**src/rtl/echo_request_input.sv**
```systemverilog
// Request-direction portal endpoint for the echo example: reassembles 32-bit
// request-pipe words into say/say2 calls buffered in per-method FIFOs.
module echo_request_input #(
    parameter int DEPTH = 2
) (
    input  logic        CLK,
    input  logic        RST,
    input  logic [15:0] portalIfc_messageSize_size_methodNumber,
    output logic [15:0] portalIfc_messageSize_size,
    output logic        RDY_portalIfc_messageSize_size,
    input  logic [31:0] portalIfc_requests_0_enq_v,
    input  logic        EN_portalIfc_requests_0_enq,
    output logic        RDY_portalIfc_requests_0_enq,
    output logic        portalIfc_requests_0_notFull,
    input  logic [31:0] portalIfc_requests_1_enq_v,
    input  logic        EN_portalIfc_requests_1_enq,
    output logic        RDY_portalIfc_requests_1_enq,
    output logic        portalIfc_requests_1_notFull,
    output logic        RDY_say,
    output logic [31:0] say_v,
    input  logic        EN_say,
    output logic        RDY_say2,
    output logic [31:0] say2_a,
    output logic [31:0] say2_b,
    input  logic        EN_say2,
    output logic        err_drop
);

    localparam int AW = $clog2(DEPTH);
    localparam int CW = AW + 1;
    localparam logic [CW-1:0] FULL = CW'(DEPTH);

    typedef enum logic {
        WAIT_A,
        WAIT_B
    } state_t;

    state_t state, state_next;

    logic [31:0]   fifo0 [DEPTH];
    logic [AW-1:0] wr0, rd0;
    logic [CW-1:0] count0;

    logic [31:0]   fifo1_a [DEPTH];
    logic [31:0]   fifo1_b [DEPTH];
    logic [AW-1:0] wr1, rd1;
    logic [CW-1:0] count1;

    logic [31:0] hold;

    logic rdy0, rdy1;
    logic enq0, pop0, enq1, pop1, load_hold;
    logic drop0, drop1;

    always_comb begin
        portalIfc_messageSize_size = 16'd0;
        case (portalIfc_messageSize_size_methodNumber)
            16'd0:   portalIfc_messageSize_size = 16'd32;
            16'd1:   portalIfc_messageSize_size = 16'd64;
            default: portalIfc_messageSize_size = 16'd0;
        endcase
    end

    assign RDY_portalIfc_messageSize_size = 1'b1;

    assign rdy0  = (count0 < FULL);
    assign enq0  = EN_portalIfc_requests_0_enq && rdy0;
    assign drop0 = EN_portalIfc_requests_0_enq && !rdy0;
    assign pop0  = EN_say && (count0 != '0);
    assign pop1  = EN_say2 && (count1 != '0);

    assign RDY_portalIfc_requests_0_enq = rdy0;
    assign portalIfc_requests_0_notFull = rdy0;
    assign RDY_portalIfc_requests_1_enq = rdy1;
    assign portalIfc_requests_1_notFull = rdy1;

    always_ff @(posedge CLK) begin
        if (RST) state <= WAIT_A;
        else     state <= state_next;
    end

    // Only the b word needs FIFO space; the a word always lands in hold.
    always_comb begin
        state_next = state;
        rdy1       = 1'b1;
        load_hold  = 1'b0;
        enq1       = 1'b0;
        case (state)
            WAIT_A: begin
                if (EN_portalIfc_requests_1_enq) begin
                    load_hold  = 1'b1;
                    state_next = WAIT_B;
                end
            end
            WAIT_B: begin
                rdy1 = (count1 < FULL);
                if (EN_portalIfc_requests_1_enq && rdy1) begin
                    enq1       = 1'b1;
                    state_next = WAIT_A;
                end
            end
            default: state_next = WAIT_A;
        endcase
    end

    assign drop1 = EN_portalIfc_requests_1_enq && !rdy1;

    always_ff @(posedge CLK) begin
        if (RST) begin
            wr0    <= '0;
            rd0    <= '0;
            count0 <= '0;
        end else begin
            if (enq0) begin
                fifo0[wr0] <= portalIfc_requests_0_enq_v;
                wr0        <= wr0 + AW'(1);
            end
            if (pop0) rd0 <= rd0 + AW'(1);
            count0 <= count0 + CW'(enq0) - CW'(pop0);
        end
    end

    always_ff @(posedge CLK) begin
        if (RST) begin
            wr1    <= '0;
            rd1    <= '0;
            count1 <= '0;
            hold   <= '0;
        end else begin
            if (load_hold) hold <= portalIfc_requests_1_enq_v;
            if (enq1) begin
                fifo1_a[wr1] <= hold;
                fifo1_b[wr1] <= portalIfc_requests_1_enq_v;
                wr1          <= wr1 + AW'(1);
            end
            if (pop1) rd1 <= rd1 + AW'(1);
            count1 <= count1 + CW'(enq1) - CW'(pop1);
        end
    end

    always_ff @(posedge CLK) begin
        if (RST)                 err_drop <= 1'b0;
        else if (drop0 || drop1) err_drop <= 1'b1;
    end

    assign RDY_say  = (count0 != '0);
    assign RDY_say2 = (count1 != '0);
    assign say_v    = RDY_say  ? fifo0[rd0]   : '0;
    assign say2_a   = RDY_say2 ? fifo1_a[rd1] : '0;
    assign say2_b   = RDY_say2 ? fifo1_b[rd1] : '0;

endmodule

```
**config.mk**
```make
export PLATFORM = asap7
export DESIGN_NAME = echo_request_input
export DESIGN_NICKNAME = d
export VERILOG_FILES = /design/src/rtl/echo_request_input.sv
export SDC_FILE = /design/constraint.sdc
export NUM_CORES = 1
export LEC_CHECK = 0
export BUFFER_PORTS_ARGS = -buffer_cell BUFx2_ASAP7_75t_R
export CAP_MARGIN = 20
export CORE_MARGIN = 2.5
export CORE_UTILIZATION = 56
export CORNER = BC
export DETAILED_ROUTE_END_ITERATION = 12
export PLACE_DENSITY = 0.78
export SLEW_MARGIN = 40
export SYNTH_ARGS = -nofsm -noshare
export SYNTH_HDL_FRONTEND = slang
export SYNTH_SLANG_ARGS = --single-unit
```
**constraint.sdc**
```tcl
# times in ps, capacitances in fF
create_clock -name CLK -period 210 [get_ports CLK]
set_input_delay 21 -clock CLK [delete_from_list [all_inputs] [get_ports CLK]]
set_output_delay 21 -clock CLK [all_outputs]
set_load 10 [all_outputs]
```
# Yosys cells after proc, flatten, opt, wreduce, memory -nomap -nowiden

Memory sizes are Yosys's and may differ from the RTL's. A register that Yosys moved wholly into a read port is not among the register bits.
Cells that the tools add are included.

Register bits after elaboration: 42
RAM bits: 192
Bits of input ports: 86
Output and inout port bits: 120
Memories: 3

Add/sub/neg operators: 8
Order comparisons: 2
Equality and inequality tests: 1
Mux-type cells: 23
Bitwise logic cells: 1
Reduce and logical (&&, ||, !) cells: 12

Memory list:

| name    | depth | width | rd ports | clocked after memory_dff | wr ports | line | source |
|---|---|---|---|---|---|---|---|
| fifo0   | 2     | 32    | 1        | 1                        | 1        | 40   | `logic [31:0] fifo0 [DEPTH];` |
| fifo1_a | 2     | 32    | 1        | 1                        | 1        | 44   | `logic [31:0] fifo1_a [DEPTH];` |
| fifo1_b | 2     | 32    | 1        | 1                        | 1        | 45   | `logic [31:0] fifo1_b [DEPTH];` |

Operator list:

| kind                  | number |
|---|---|
| $mux W32              | 3 |
| $mux W1               | 18 |
| $eq A16 B1 Y1 const B | 1 |
| $logic_not A16 Y1     | 1 |
| $pmux W7 S2           | 1 |
| $logic_and A1 B1 Y1   | 6 |
| $add A1 B1 Y1 const B | 4 |
| $add A2 B1 Y2         | 2 |
| $lt A2 B2 Y1 const B  | 2 |
| $reduce_bool A2 Y1    | 2 |
| $sub A2 B1 Y2         | 2 |
| $logic_not A1 Y1      | 2 |
| $pmux W1 S2           | 1 |
| $logic_or A1 B1 Y1    | 1 |
| $not A1 Y1            | 1 |

# Depth between registers and ports, before layout

Gate-level depths: netlist of the first run.

Depth after elaboration: 7
Depth in mapped cells: 7
Depth with buffers taken out: 4

# Least setup slack after synthesis of the first run

Ideal clock, no wire load.

Kind: register -> output
From: register count0[1]
To: output port say_v[22]
Data arrival time: 198.3 ps
Data required time: 189.0 ps
Path slack: -9.3 ps
Cell stages (with the launch flop): 5
Path buffers: 2
Cells stage by stage: DFFHQNx1 > BUFx3 > NAND2x1 > BUFx2 > OA211x2

Word-level cells in the longest chain between the ends: 2

RTL lines:

| what                   | line | source |
|---|---|---|
| from (decl)            | 42   | `logic [CW-1:0] count0;` |
| from (signal assigned) | 119  | `count0 <= count0 + CW'(enq0) - CW'(pop0);` |
| $reduce_bool A2 Y1     | 146  | `assign RDY_say = (count0 != '0);` |
| net RDY_say            | 19   | `output logic RDY_say,` |
| $mux W32               | 148  | `assign say_v = RDY_say ? fifo0[rd0] : '0;` |
| to (decl)              | 20   | `output logic [31:0] say_v,` |

The timed path passes the listed nets, and every way through them passes these cells.

# Final worst setup path of the first run

From: register count1[0]
To: output port say2_a[29]

Word-level cells in the longest chain between the ends: 2

RTL lines:

| what                   | line | source |
|---|---|---|
| from (decl)            | 47   | `logic [CW-1:0] count1;` |
| from (signal assigned) | 137  | `count1 <= count1 + CW'(enq1) - CW'(pop1);` |
| $reduce_bool A2 Y1     | 147  | `assign RDY_say2 = (count1 != '0);` |
| $mux W32               | 149  | `assign say2_a = RDY_say2 ? fifo1_a[rd1] : '0;` |
| to (decl)              | 23   | `output logic [31:0] say2_a,` |

Every way passes these cells.

==> results of run 1 <==
per-layer routing:
metal	vias up	track usage, %
M1	4738	-
M2	6582	20.38
M3	858	21.32
M4	170	4.355
M5	0	2.624
M6	0	0
M7	-	0
kinds of logic after synthesis:
kind of cell           Yosys count  share of synthesized area [%]
AND/OR/NAND/NOR                351                          20.64
other                            2                        0.05775
XOR/XNOR                         2                         0.2117
AO/OA/AOI/OAI                  337                          23.99
buffers and inverters          212                          9.663
flip-flops                     236                          45.43
cells in the final DEF (no fill, tap or decap), types with 5 or more instances in the layout:
cell type / count
BUFx4f: 15
NAND2x1: 178
NOR2x1: 38
BUFx12: 6
BUFx12f: 22
DFFHQNx1: 233
INVx1: 103
AOI21x1: 36
OA211x2: 130
BUFx2: 399
BUFx8: 24
NAND2x2: 49
AND2x2: 48
OR2x2: 21
TIELOx1: 14
AO21x1: 45
BUFx3: 27
BUFx6f: 128
AND3x1: 5
OA21x2: 121
power breakdown:
| group | leakage (nW) | total [mW] | internal, mW | switching [mW] |
|---|---|---|---|---|
| logic | 115 | 1.99 | 1.08 | 0.907 |
| clock network | 6.30 | 1.50 | 0.877 | 0.620 |
| registers | 36.3 | 2.79 | 2.45 | 0.339 |
| total | 157 | 6.27 | 4.40 | 1.87 |
worst reg2reg max path, stage by stage (launching register included):
cell and delay, ps:
DFFHQNx1 45, BUFx3 17, BUFx6f 14, INVx3 6, OR5x2 43, BUFx6f 20
BUFx12f 20, NAND2x1 12, OA21x2 17, BUFx2 13
sequential cells by signal, summed over array words and instances (netlist names), named ones only:
register and count:
fifo1_b 64, fifo1_a 64, hold 32, count0 2
count1 2, state 1, err_drop 1, wr1 1
fifo0 64, rd0 1, rd1 1, wr0 1
path summary, 6_finish.rpt:
path | slack, ps | endpoint | from | cells past startpoint
max | -32 | say2_a[29] | count1[0] | 4
min | 1 | state | RST | 5
max reg2reg | -7 | fifo1_b[0][23] | count1[1] | 9
min reg2reg | 38 | fifo1_a[0][16] | fifo1_a[0][16] | 1
area by class of cell:
class	instances	area (sq um)	area share [%]
sequential	236	68.88	32.44
multi-input combinational	690	70.73	33.32
clock buffer	48	7.348	3.461
clock inverter	1	0.07290	0.03434
tap	120	3.499	1.648
inverter	106	4.724	2.225
timing repair buffer	577	56.40	26.56
tie	15	0.6561	0.3090
what timing repair did:
| action | 4_1_cts | 5_1_grt |
|---|---|---|
| endpoints found under the hold margin | 174 | 23 |
| pin swaps | 34 | 37 |
| endpoints found under the setup margin | 100 | 120 |
| hold buffers | 294 | 23 |
| gates cloned | 16 | 10 |
| setup buffers | 10 | 15 |
| gates resized for setup | 370 | 81 |
==> qor.csv, run 1 <==
stage;metric;value;unit
run_status;outcome;finished with violations;
run_status;violations;setup timing;
drt;ant_nets;0;
drt;drc;0;
logic_synthesis;ys.flop_type;DFFHQNx1;
clock_network;cts.htree.levels;1;
critical_path;cp_max_fo;23;
clock_network;clock_latency;74;ps
sta;timing.fmax;4.130;GHz
floorplanning;rows;60;
place;dpl_worst_slack;22.82;ps
drt;drtPass1Iterations;4;
sta;holdWs;0.9898;ps
drt;routed-wl-m4;515;um
cells_and_area;area.growth.synth_to_final;40.14;%
sta;min_period_over_period;115.3;%
clock_network;cts_tree;built;
place;dp.cells;1391;
clock_network;clk_pin_slew;12;ps
floorplanning;fp.dieH;21.45;um
pwr;p_per_area;29540;nW/um^2
pwr;ir_worst_vdd;15.60;mV
cells_and_area;fin_area;212.3;sq um
floorplanning;die_w;21.45;um
critical_path;worst_path_largest_cell_delay;45;ps
global_route;grt_pass1_wl;6086;um
logic_synthesis;post_synth.cell_area_avg;0.1329;sq um
drt;via_per_inst;6.887;
sta;worstMarginPinSlew;146.0;ps
logic_synthesis;synth_cells;1140;
drt;maxUsedRoutingLayer;M5;
sta;fin_crit;242.2;ps
floorplanning;start_util;57.15;%
cells_and_area;fillCellCount;1055;
sta;slew_violations;0;
floorplanning;die_area;460.0;sq um
drt;routed_wl;4174;um
critical_path;startpoint_type;register;
cells_and_area;drive_gt1_share;60.31;%
clock_network;clock-root-buffer;BUFx4;
hold_path;worst_hold_path_type;primary input to register;
sta;fin_setup_tns;-2601;ps
drt;vias;12350;
pwr;power;6.271;mW
logic_synthesis;netlist.area_leader.share;45.43;%
drt;m3WireLength;2073;um
sta;final-hold-violation-count;0;
floorplanning;fp.coreArea;265.1;sq um
critical_path;path_buf_inv;2;
critical_path;crit_chain;NAND2x2 > BUFx6f > OA211x2 > BUFx6f;
clock_network;clkSinkCount;236;
logic_synthesis;yosysMostFrequentCell;DFFHQNx1;
place;port_buffers;190;
sta;rsz0062_at_grt;true;
critical_path;cp_common_cell;BUFx6f;
critical_path;critPathCaptureType;output pin;
place;dp.final_hpwl;2176;um
sta;fin_ws;-32.15;ps
sta;relSlewSlack;54.37;%
clock_network;clockBufferDepth;3;
flow_run;maxCapViolCount;0;
critical_path;critPathArrivalTime;221;ps
critical_path;crit_family;flip-flops;
drt;wl_per_cell;2.328;um
logic_synthesis;ys_seq_elements;236;
logic_synthesis;synth_cell_types;35;
logic_synthesis;yosysTopAreaCell;DFFHQNx1;
drt;drt-m2-wl;1394;um
global_route;grt.total_usage;10.04;%
cells_and_area;nets;1739;
drt;drtIter0Drc;238;
logic_synthesis;netlist_area;151.5;sq um
clock_network;cts_buffers;27;
critical_path;cp.required;189;ps
cells_and_area;antenna-diode-count;0;
global_route;grt_pass1_vias;11550;
logic_synthesis;ys_seq_area_share;45.43;%
logic_synthesis;ys_top_cells_by_area;DFFHQNx1 (45%), NAND2x1 (13%), OA211x2 (10%), OA21x2 (8.2%), BUFx2 (3.3%);
place;gp_congestion;0.5327;
floorplanning;ioPinCount;206;
critical_path;criticalPathCategory;register to output pin;
global_route;grt_start_max_net_pins;52;
cells_and_area;fin_util;80.09;%
logic_synthesis;synth_commonest_cells;DFFHQNx1 (236), NAND2x1 (225), OA211x2 (130);
pwr;power_leakage;157.4;nW
place;dpl_cell_area;163.4;sq um
sta;setup_viol;108;
sta;worst_clock_skew;6.526;ps
cells_and_area;final_cells;1793;
global_route;grt_remaining_overflow;0;
critical_path;cp_slowest_cell;DFFHQNx1;
logic_synthesis;yosysWarnings;1;
logic_synthesis;async_reset_ff_share;0;%
(Power assumes the default switching activity.)
==> run 2: changes to the inputs <==
==> constraint.sdc (replaced) <==
# times in ps, capacitances in fF
create_clock -name CLK -period 210 [get_ports CLK]
set_input_delay 21 -clock CLK [delete_from_list [all_inputs] [get_ports CLK]]
set_output_delay 21 -clock CLK [all_outputs]
set_load 5 [all_outputs]
==> qor.csv, run 2 (synthesis gave the netlist of run 1 again) <==
stage;metric;value;unit;change
pwr;power;6.164;mW;-1.7%
critical_path;startpoint_type;register;;
place;dp.cells;1391;;unchanged
drt;routed-wl-m4;572;um;+11%
drt;m3WireLength;2207;um;+6.5%
floorplanning;start_util;57.15;%;unchanged
floorplanning;fp.dieH;21.45;um;unchanged
clock_network;cts_tree;built;;
pwr;p_per_area;29170;nW/um^2;-1.3%
global_route;grt_start_max_net_pins;48;;-7.7%
critical_path;rrSetupSlack;-11;ps;-4 ps
cells_and_area;fillCellCount;1060;;+0.47%
sta;rsz0062_at_grt;true;;
drt;wl_per_cell;2.436;um;+4.7%
critical_path;critPathCaptureType;output pin;;
critical_path;endpoint;say2_b[28];;
global_route;grt.total_usage;10.32;%;+0.28 points
floorplanning;die_area;460.0;sq um;unchanged
drt;via_per_inst;7.036;;+2.2%
critical_path;criticalPathCategory;register to output pin;;
global_route;grt_pass1_wl;6218;um;+2.2%
run_status;outcome;finished with violations;;
place;dpl_cell_area;164.1;sq um;+0.42%
sta;fin_crit;244.7;ps;+2.560 ps
clock_network;clk_pin_slew;13;ps;about the same
place;port_buffers;190;;unchanged
sta;final-hold-violation-count;0;;unchanged
sta;fin_ws;-34.71;ps;-2.560 ps
run_status;violations;setup timing;;
drt;drc;0;;unchanged
drt;routed_wl;4354;um;+4.3%
sta;fin_setup_tns;-2665;ps;-64.36 ps
floorplanning;die_w;21.45;um;unchanged
pwr;power_leakage;154.8;nW;-1.7%
cells_and_area;area.growth.synth_to_final;39.51;%;
critical_path;reg2reg_from;count1[1];;
flow_run;maxCapViolCount;0;;unchanged
cells_and_area;final_cells;1787;;-0.33%
floorplanning;ioPinCount;206;;unchanged
drt;ant_nets;0;;unchanged
clock_network;cts_buffers;28;;+3.7%
floorplanning;rows;60;;unchanged
place;gp_congestion;0.5377;;+0.94%
global_route;grt_remaining_overflow;0;;unchanged
cells_and_area;final_common_cell;BUFx2;;
sta;worstMarginPinSlew;69.68;ps;-76.33 ps
critical_path;critPathArrivalTime;224;ps;+3 ps
cells_and_area;largestRegisters;fifo0 x64, fifo1_a x64, fifo1_b x64;;
critical_path;cp_slowest_cell;DFFHQNx3;;
cells_and_area;drive_gt1_share;60.11;%;-0.20 points
clock_network;clkSinkCount;236;;unchanged
cells_and_area;antenna-diode-count;0;;unchanged
critical_path;crit_chain;BUFx12f > BUFx24 > NAND2x1 > OA211x2 > BUFx6f;;
critical_path;cp_max_fo;8;;-65%
cells_and_area;final_cell_mix;BUFx2 (404), DFFHQNx1 (231), NAND2x1 (180);;
critical_path;cp.required;189;ps;about the same
cells_and_area;nets;1734;;-0.29%
drt;vias;12570;;+1.8%
sta;slew_violations;0;;unchanged
critical_path;reg2reg_to;fifo1_b[0][14];;
sta;timing.fmax;4.086;GHz;-1.0%
clock_network;clock-root-buffer;BUFx4;;
sta;min_period_over_period;116.5;%;+1.2 points
drt;drt-m2-wl;1390;um;-0.29%
sta;worst_clock_skew;5.318;ps;-1.208 ps
sta;relSlewSlack;78.23;%;+24 points
floorplanning;fp.coreArea;265.1;sq um;unchanged
clock_network;cts.htree.levels;1;;unchanged
critical_path;worst_path_largest_cell_delay;56;ps;+11 ps
drt;drtIter0Drc;317;;+33%
drt;drtPass1Iterations;4;;unchanged
sta;setup_viol;113;;+4.6%
cells_and_area;fin_util;79.73;%;-0.36 points
cells_and_area;fin_area;211.3;sq um;-0.45%
pwr;ir_worst_vdd;15.24;mV;-2.3%
place;dp.final_hpwl;2226;um;+2.3%
global_route;grt_pass1_vias;11590;;+0.32%
hold_path;worst_hold_path_type;primary input to register;;
clock_network;clockBufferDepth;3;;unchanged
critical_path;r2r_cells;7;;-2
clock_network;clock_latency;73;ps;about the same
-- run 2: cell types whose count changed in the layout (fill, tap and decap cells not counted), sizes merged --
cell,change
BUF,-6
-- run 2: worst min-delay path by stage --
stage	start	end	slack [ps]	cells after the start
6_report	EN_portalIfc_requests_1_enq	state	2	5
5_1_grt	EN_portalIfc_requests_1_enq	state	1	5
4_1_cts	EN_say	count0[1]	-27	3
3_5_place_dp	fifo1_a[0][18]	fifo1_a[0][18]	38	1
3_3_place_gp	fifo1_a[0][28]	fifo1_a[0][28]	37	1
2_1_floorplan	portalIfc_requests_0_enq_v[23]	fifo0[0][23]	25	1
-- run 2: what timing repair did --
action,4_1_cts,5_1_grt
hold buffers,295,10
hold endpoints to repair,171,9
setup buffers,15,4
pin swaps,39,61
cloned,18,7
gates resized for setup,328,100
endpoints found under the setup margin,98,102
-- run 2: final cells by class --
cell class | instances | area (sq um) | share of cell area, %
clock buffers | 48 | 7.203 | 3.408
multi-input cells | 690 | 70.61 | 33.41
well taps | 120 | 3.499 | 1.656
tie cells | 15 | 0.6561 | 0.3105
flip-flops and latches | 236 | 68.91 | 32.60
inverters | 106 | 4.695 | 2.221
clock inverters | 1 | 0.07290 | 0.03449
repair buffers | 571 | 55.70 | 26.35
-- run 2: critical path, delay by kind of cell, from the launching register on --
family	cells	cell delay (ps)
buffers and inverters	3	57
DFF	1	56
AOI/OAI and AO/OA	1	23
and+or+nand+nor	1	7
-- run 2: report_power, final --
part / switching (mW) / internal, mW
clock: 0.634 / 0.847
combinational: 0.785 / 1.11
sequential: 0.345 / 2.45
-- run 2: routing by layer --
metal  vias up  track usage, %  share of wire (%)
M7           -               0                  0
M6           0               0                  0
M5           2           2.426                4.2
M4         200           4.296                 13
M3         960           21.96                 51
M2        6684           21.29                 32
M1        4727               -                  -
-- run 2: stage by stage --
| stage | hold slack, ps | worst slack [ps] |
|---|---|---|
| detailed placement | 37.64 | 20.38 |
| global route | 1.010 | -40.43 |
| finish | 1.947 | -34.71 |
| CTS | -26.54 | -32.69 |
| global placement | 37.31 | 21.85 |
| floorplan | 24.58 | 19.00 |
==> run 3: changes to the inputs <==
==> constraint.sdc (replaced) <==
# times in ps, capacitances in fF
create_clock -name CLK -period 280 [get_ports CLK]
set_input_delay 28 -clock CLK [delete_from_list [all_inputs] [get_ports CLK]]
set_output_delay 28 -clock CLK [all_outputs]
set_load 5 [all_outputs]
==> qor.csv, run 3 (synthesis gave the netlist of run 1 again) <==
stage;metric;value;unit;change
sta;worst_clock_skew;4.085;ps;-1.234 ps
pwr;ir_worst_vdd;10.39;mV;-32%
sta;holdWs;3.228;ps;+1.281 ps
global_route;grtUsagem2;18.08;%;-3.2 points
critical_path;cp_max_fo;88;;+80
sta;worstMarginPinSlew;151.3;ps;+81.62 ps
global_route;grt_start_max_net_pins;89;;+85%
cells_and_area;fin_util;70.37;%;-9.4 points
drt;drtIter0Drc;331;;+4.4%
hold_path;worst_hold_path_type;primary input to register;;
floorplanning;die_w;21.45;um;unchanged
place;port_buffers;190;;unchanged
sta;fin_crit;289.2;ps;
global_route;grt-busiest-layer;M2;;
critical_path;criticalPathCategory;register to output pin;;
cells_and_area;nets;1617;;-6.7%
global_route;grt_pass1_wl;5295;um;-15%
critical_path;path_buf_inv;2;;-1
cells_and_area;multi_input_area;68.04;sq um;-3.6%
clock_network;clockBufferDepth;3;;unchanged
clock_network;clkSinkCount;236;;unchanged
critical_path;cp.required;252;ps;+63 ps
sta;fin_setup_tns;-84.54;ps;+2581 ps
cells_and_area;final_cells;1667;;-6.7%
clock_network;clock_latency;71;ps;-2 ps
global_route;grt.total_usage;8.589;%;-1.7 points
cells_and_area;antenna-diode-count;0;;unchanged
clock_network;cts_buffers;27;;-3.6%
critical_path;r2r_cells;6;;-1
drt;ant_nets;0;;unchanged
drt;routed_wl;3410;um;-22%
cells_and_area;ff_latch_area;68.89;sq um;about the same
cells_and_area;fin_area;186.5;sq um;-12%
floorplanning;ioPinCount;206;;unchanged
clock_network;cts.htree.levels;1;;unchanged
global_route;grt_use_m3;16.93;%;-5.0 points
cells_and_area;final_common_cell;BUFx2;;
drt;wl_per_cell;2.046;um;-16%
cells_and_area;largestRegisters;fifo0 x64, fifo1_a x64, fifo1_b x64;;
drt;vias;11210;;-11%
pwr;power;4.232;mW;-31%
place;dp.final_hpwl;2177;um;-2.2%
critical_path;reg2reg_to;fifo1_b[0][20];;
clock_network;cts_tree;built;;
clock_network;cts_setup_buffers;0;;-15
critical_path;critPathArrivalTime;261;ps;+38 ps
drt;drtPass1Iterations;4;;unchanged
critical_path;cp_slowest_cell;DFFHQNx3;;
critical_path;crit_family;flip-flops;;
sta;slew_violations;0;;unchanged
critical_path;crit_chain;BUFx12f > NAND2x2 > OA211x2 > BUFx2;;
global_route;grt_remaining_overflow;0;;unchanged
cells_and_area;drive_gt1_share;54.04;%;-6.1 points
run_status;outcome;finished with violations;;
floorplanning;fp.coreArea;265.1;sq um;unchanged
floorplanning;fp.dieH;21.45;um;unchanged
drt;via_per_inst;6.723;;-4.4%
critical_path;critPathCaptureType;output pin;;
flow_run;maxCapViolCount;0;;unchanged
global_route;grt_pass1_vias;10580;;-8.7%
floorplanning;rows;60;;unchanged
sta;rsz0062_at_grt;false;;
hold_path;min_path_cells;4;;-1
cells_and_area;fillCellCount;1294;;+22%
place;dp.cells;1382;;-0.65%
critical_path;reg2reg_from;count1[1];;
sta;timing.fmax;3.458;GHz;
floorplanning;die_area;460.0;sq um;unchanged
hold_path;whs_endpoint;hold[12];;
cells_and_area;final_cell_mix;BUFx2 (439), DFFHQNx1 (233), NAND2x1 (224);;
run_status;violations;setup timing;;
global_route;grt_use_m4;4.321;%;+0.025 points
place;dpl_worst_slack;54.29;ps;+33.90 ps
cells_and_area;area.growth.synth_to_final;23.13;%;
critical_path;worst_path_largest_cell_delay;52;ps;-4 ps
clock_network;clk_pin_slew;13;ps;about the same
sta;fin_ws;-9.221;ps;+25.49 ps
critical_path;rrSetupSlack;43;ps;+54 ps
drt;drc;0;;unchanged
sta;relSlewSlack;52.72;%;-26 points
sta;setup_viol;18;;-84%
critical_path;startpoint_type;register;;
place;dpl_cell_area;162.3;sq um;-1.1%
sta;final-hold-violation-count;0;;unchanged
pwr;p_per_area;22690;nW/um^2;-22%
floorplanning;start_util;57.15;%;unchanged
pwr;power_leakage;119.7;nW;-23%
place;gp_congestion;0.5271;;-2.0%
hold_path;hp-start;portalIfc_requests_1_enq_v[12];;
sta;min_period_over_period;103.3;%;
clock_network;clock-root-buffer;BUFx4;;
run 3: cell types whose count changed in the layout (fill, tap and decap cells not counted), moves of 6 or more:
cell,before,now
BUFx12f,14,1
BUFx2,404,439
BUFx3,22,14
BUFx4f,13,7
BUFx6f,128,10
NAND2x1,180,224
NAND2x2,47,3
run 3: worst max-delay path by stage:
| stage | startpoint | end | slack [ps] | depth (start not counted) |
|---|---|---|---|---|
| final | register | say2_a[9] | -9 | 4 |
| after global routing | register | say2_a[9] | 1 | 4 |
| after CTS | count1[1] | say2_b[28] | 5 | 4 |
| after detailed placement | count1[1] | fifo1_b[0][10] | 54 | 5 |
| after global placement | count1[1] | fifo1_b[0][13] | 57 | 5 |
| after floorplan | count0[1] | say_v[22] | 88 | 4 |
run 3: tightest hold or removal path, cell delays in order:
cell and delay (ps):
BUFx2 11, BUFx2 12, BUFx2 14, OA211x2 21
run 3: repair_timing:
action                                  4_1_cts  5_1_grt
resized for setup                             4        6
hold endpoints to repair                    171        4
endpoints found under the setup margin       64       59
hold buffers                                236        4
pin swaps                                     0        9
run 3: metal layers:
metal  vias to the layer above  routed length (um)  part of all wire [%]
M7                           -                   0                     0
M6                           0                   0                     0
M1                        4490                   -                     -
M4                         172                 453                    13
M5                           4                 191                   5.6
M3                         658                1552                    46
M2                        5883                1212                    36
run 3: final cells by class:
| cell class | count | share of cell area [%] |
|---|---|---|
| Tap cell | 120 | 1.876 |
| Inverter | 106 | 2.517 |
| Clock buffer | 45 | 3.455 |
| Multi-Input combinational cell | 690 | 36.48 |
| Timing Repair Buffer | 455 | 18.39 |
| Tie cell | 15 | 0.3518 |
| Sequential cell | 236 | 36.93 |
run 3: report_power, final:
part | internal, mW | leakage, nW | switching, mW | total [mW]
sequential | 1.84 | 36.3 | 0.225 | 2.06
clock | 0.560 | 5.34 | 0.439 | 0.999
combinational | 0.664 | 78.1 | 0.508 | 1.17
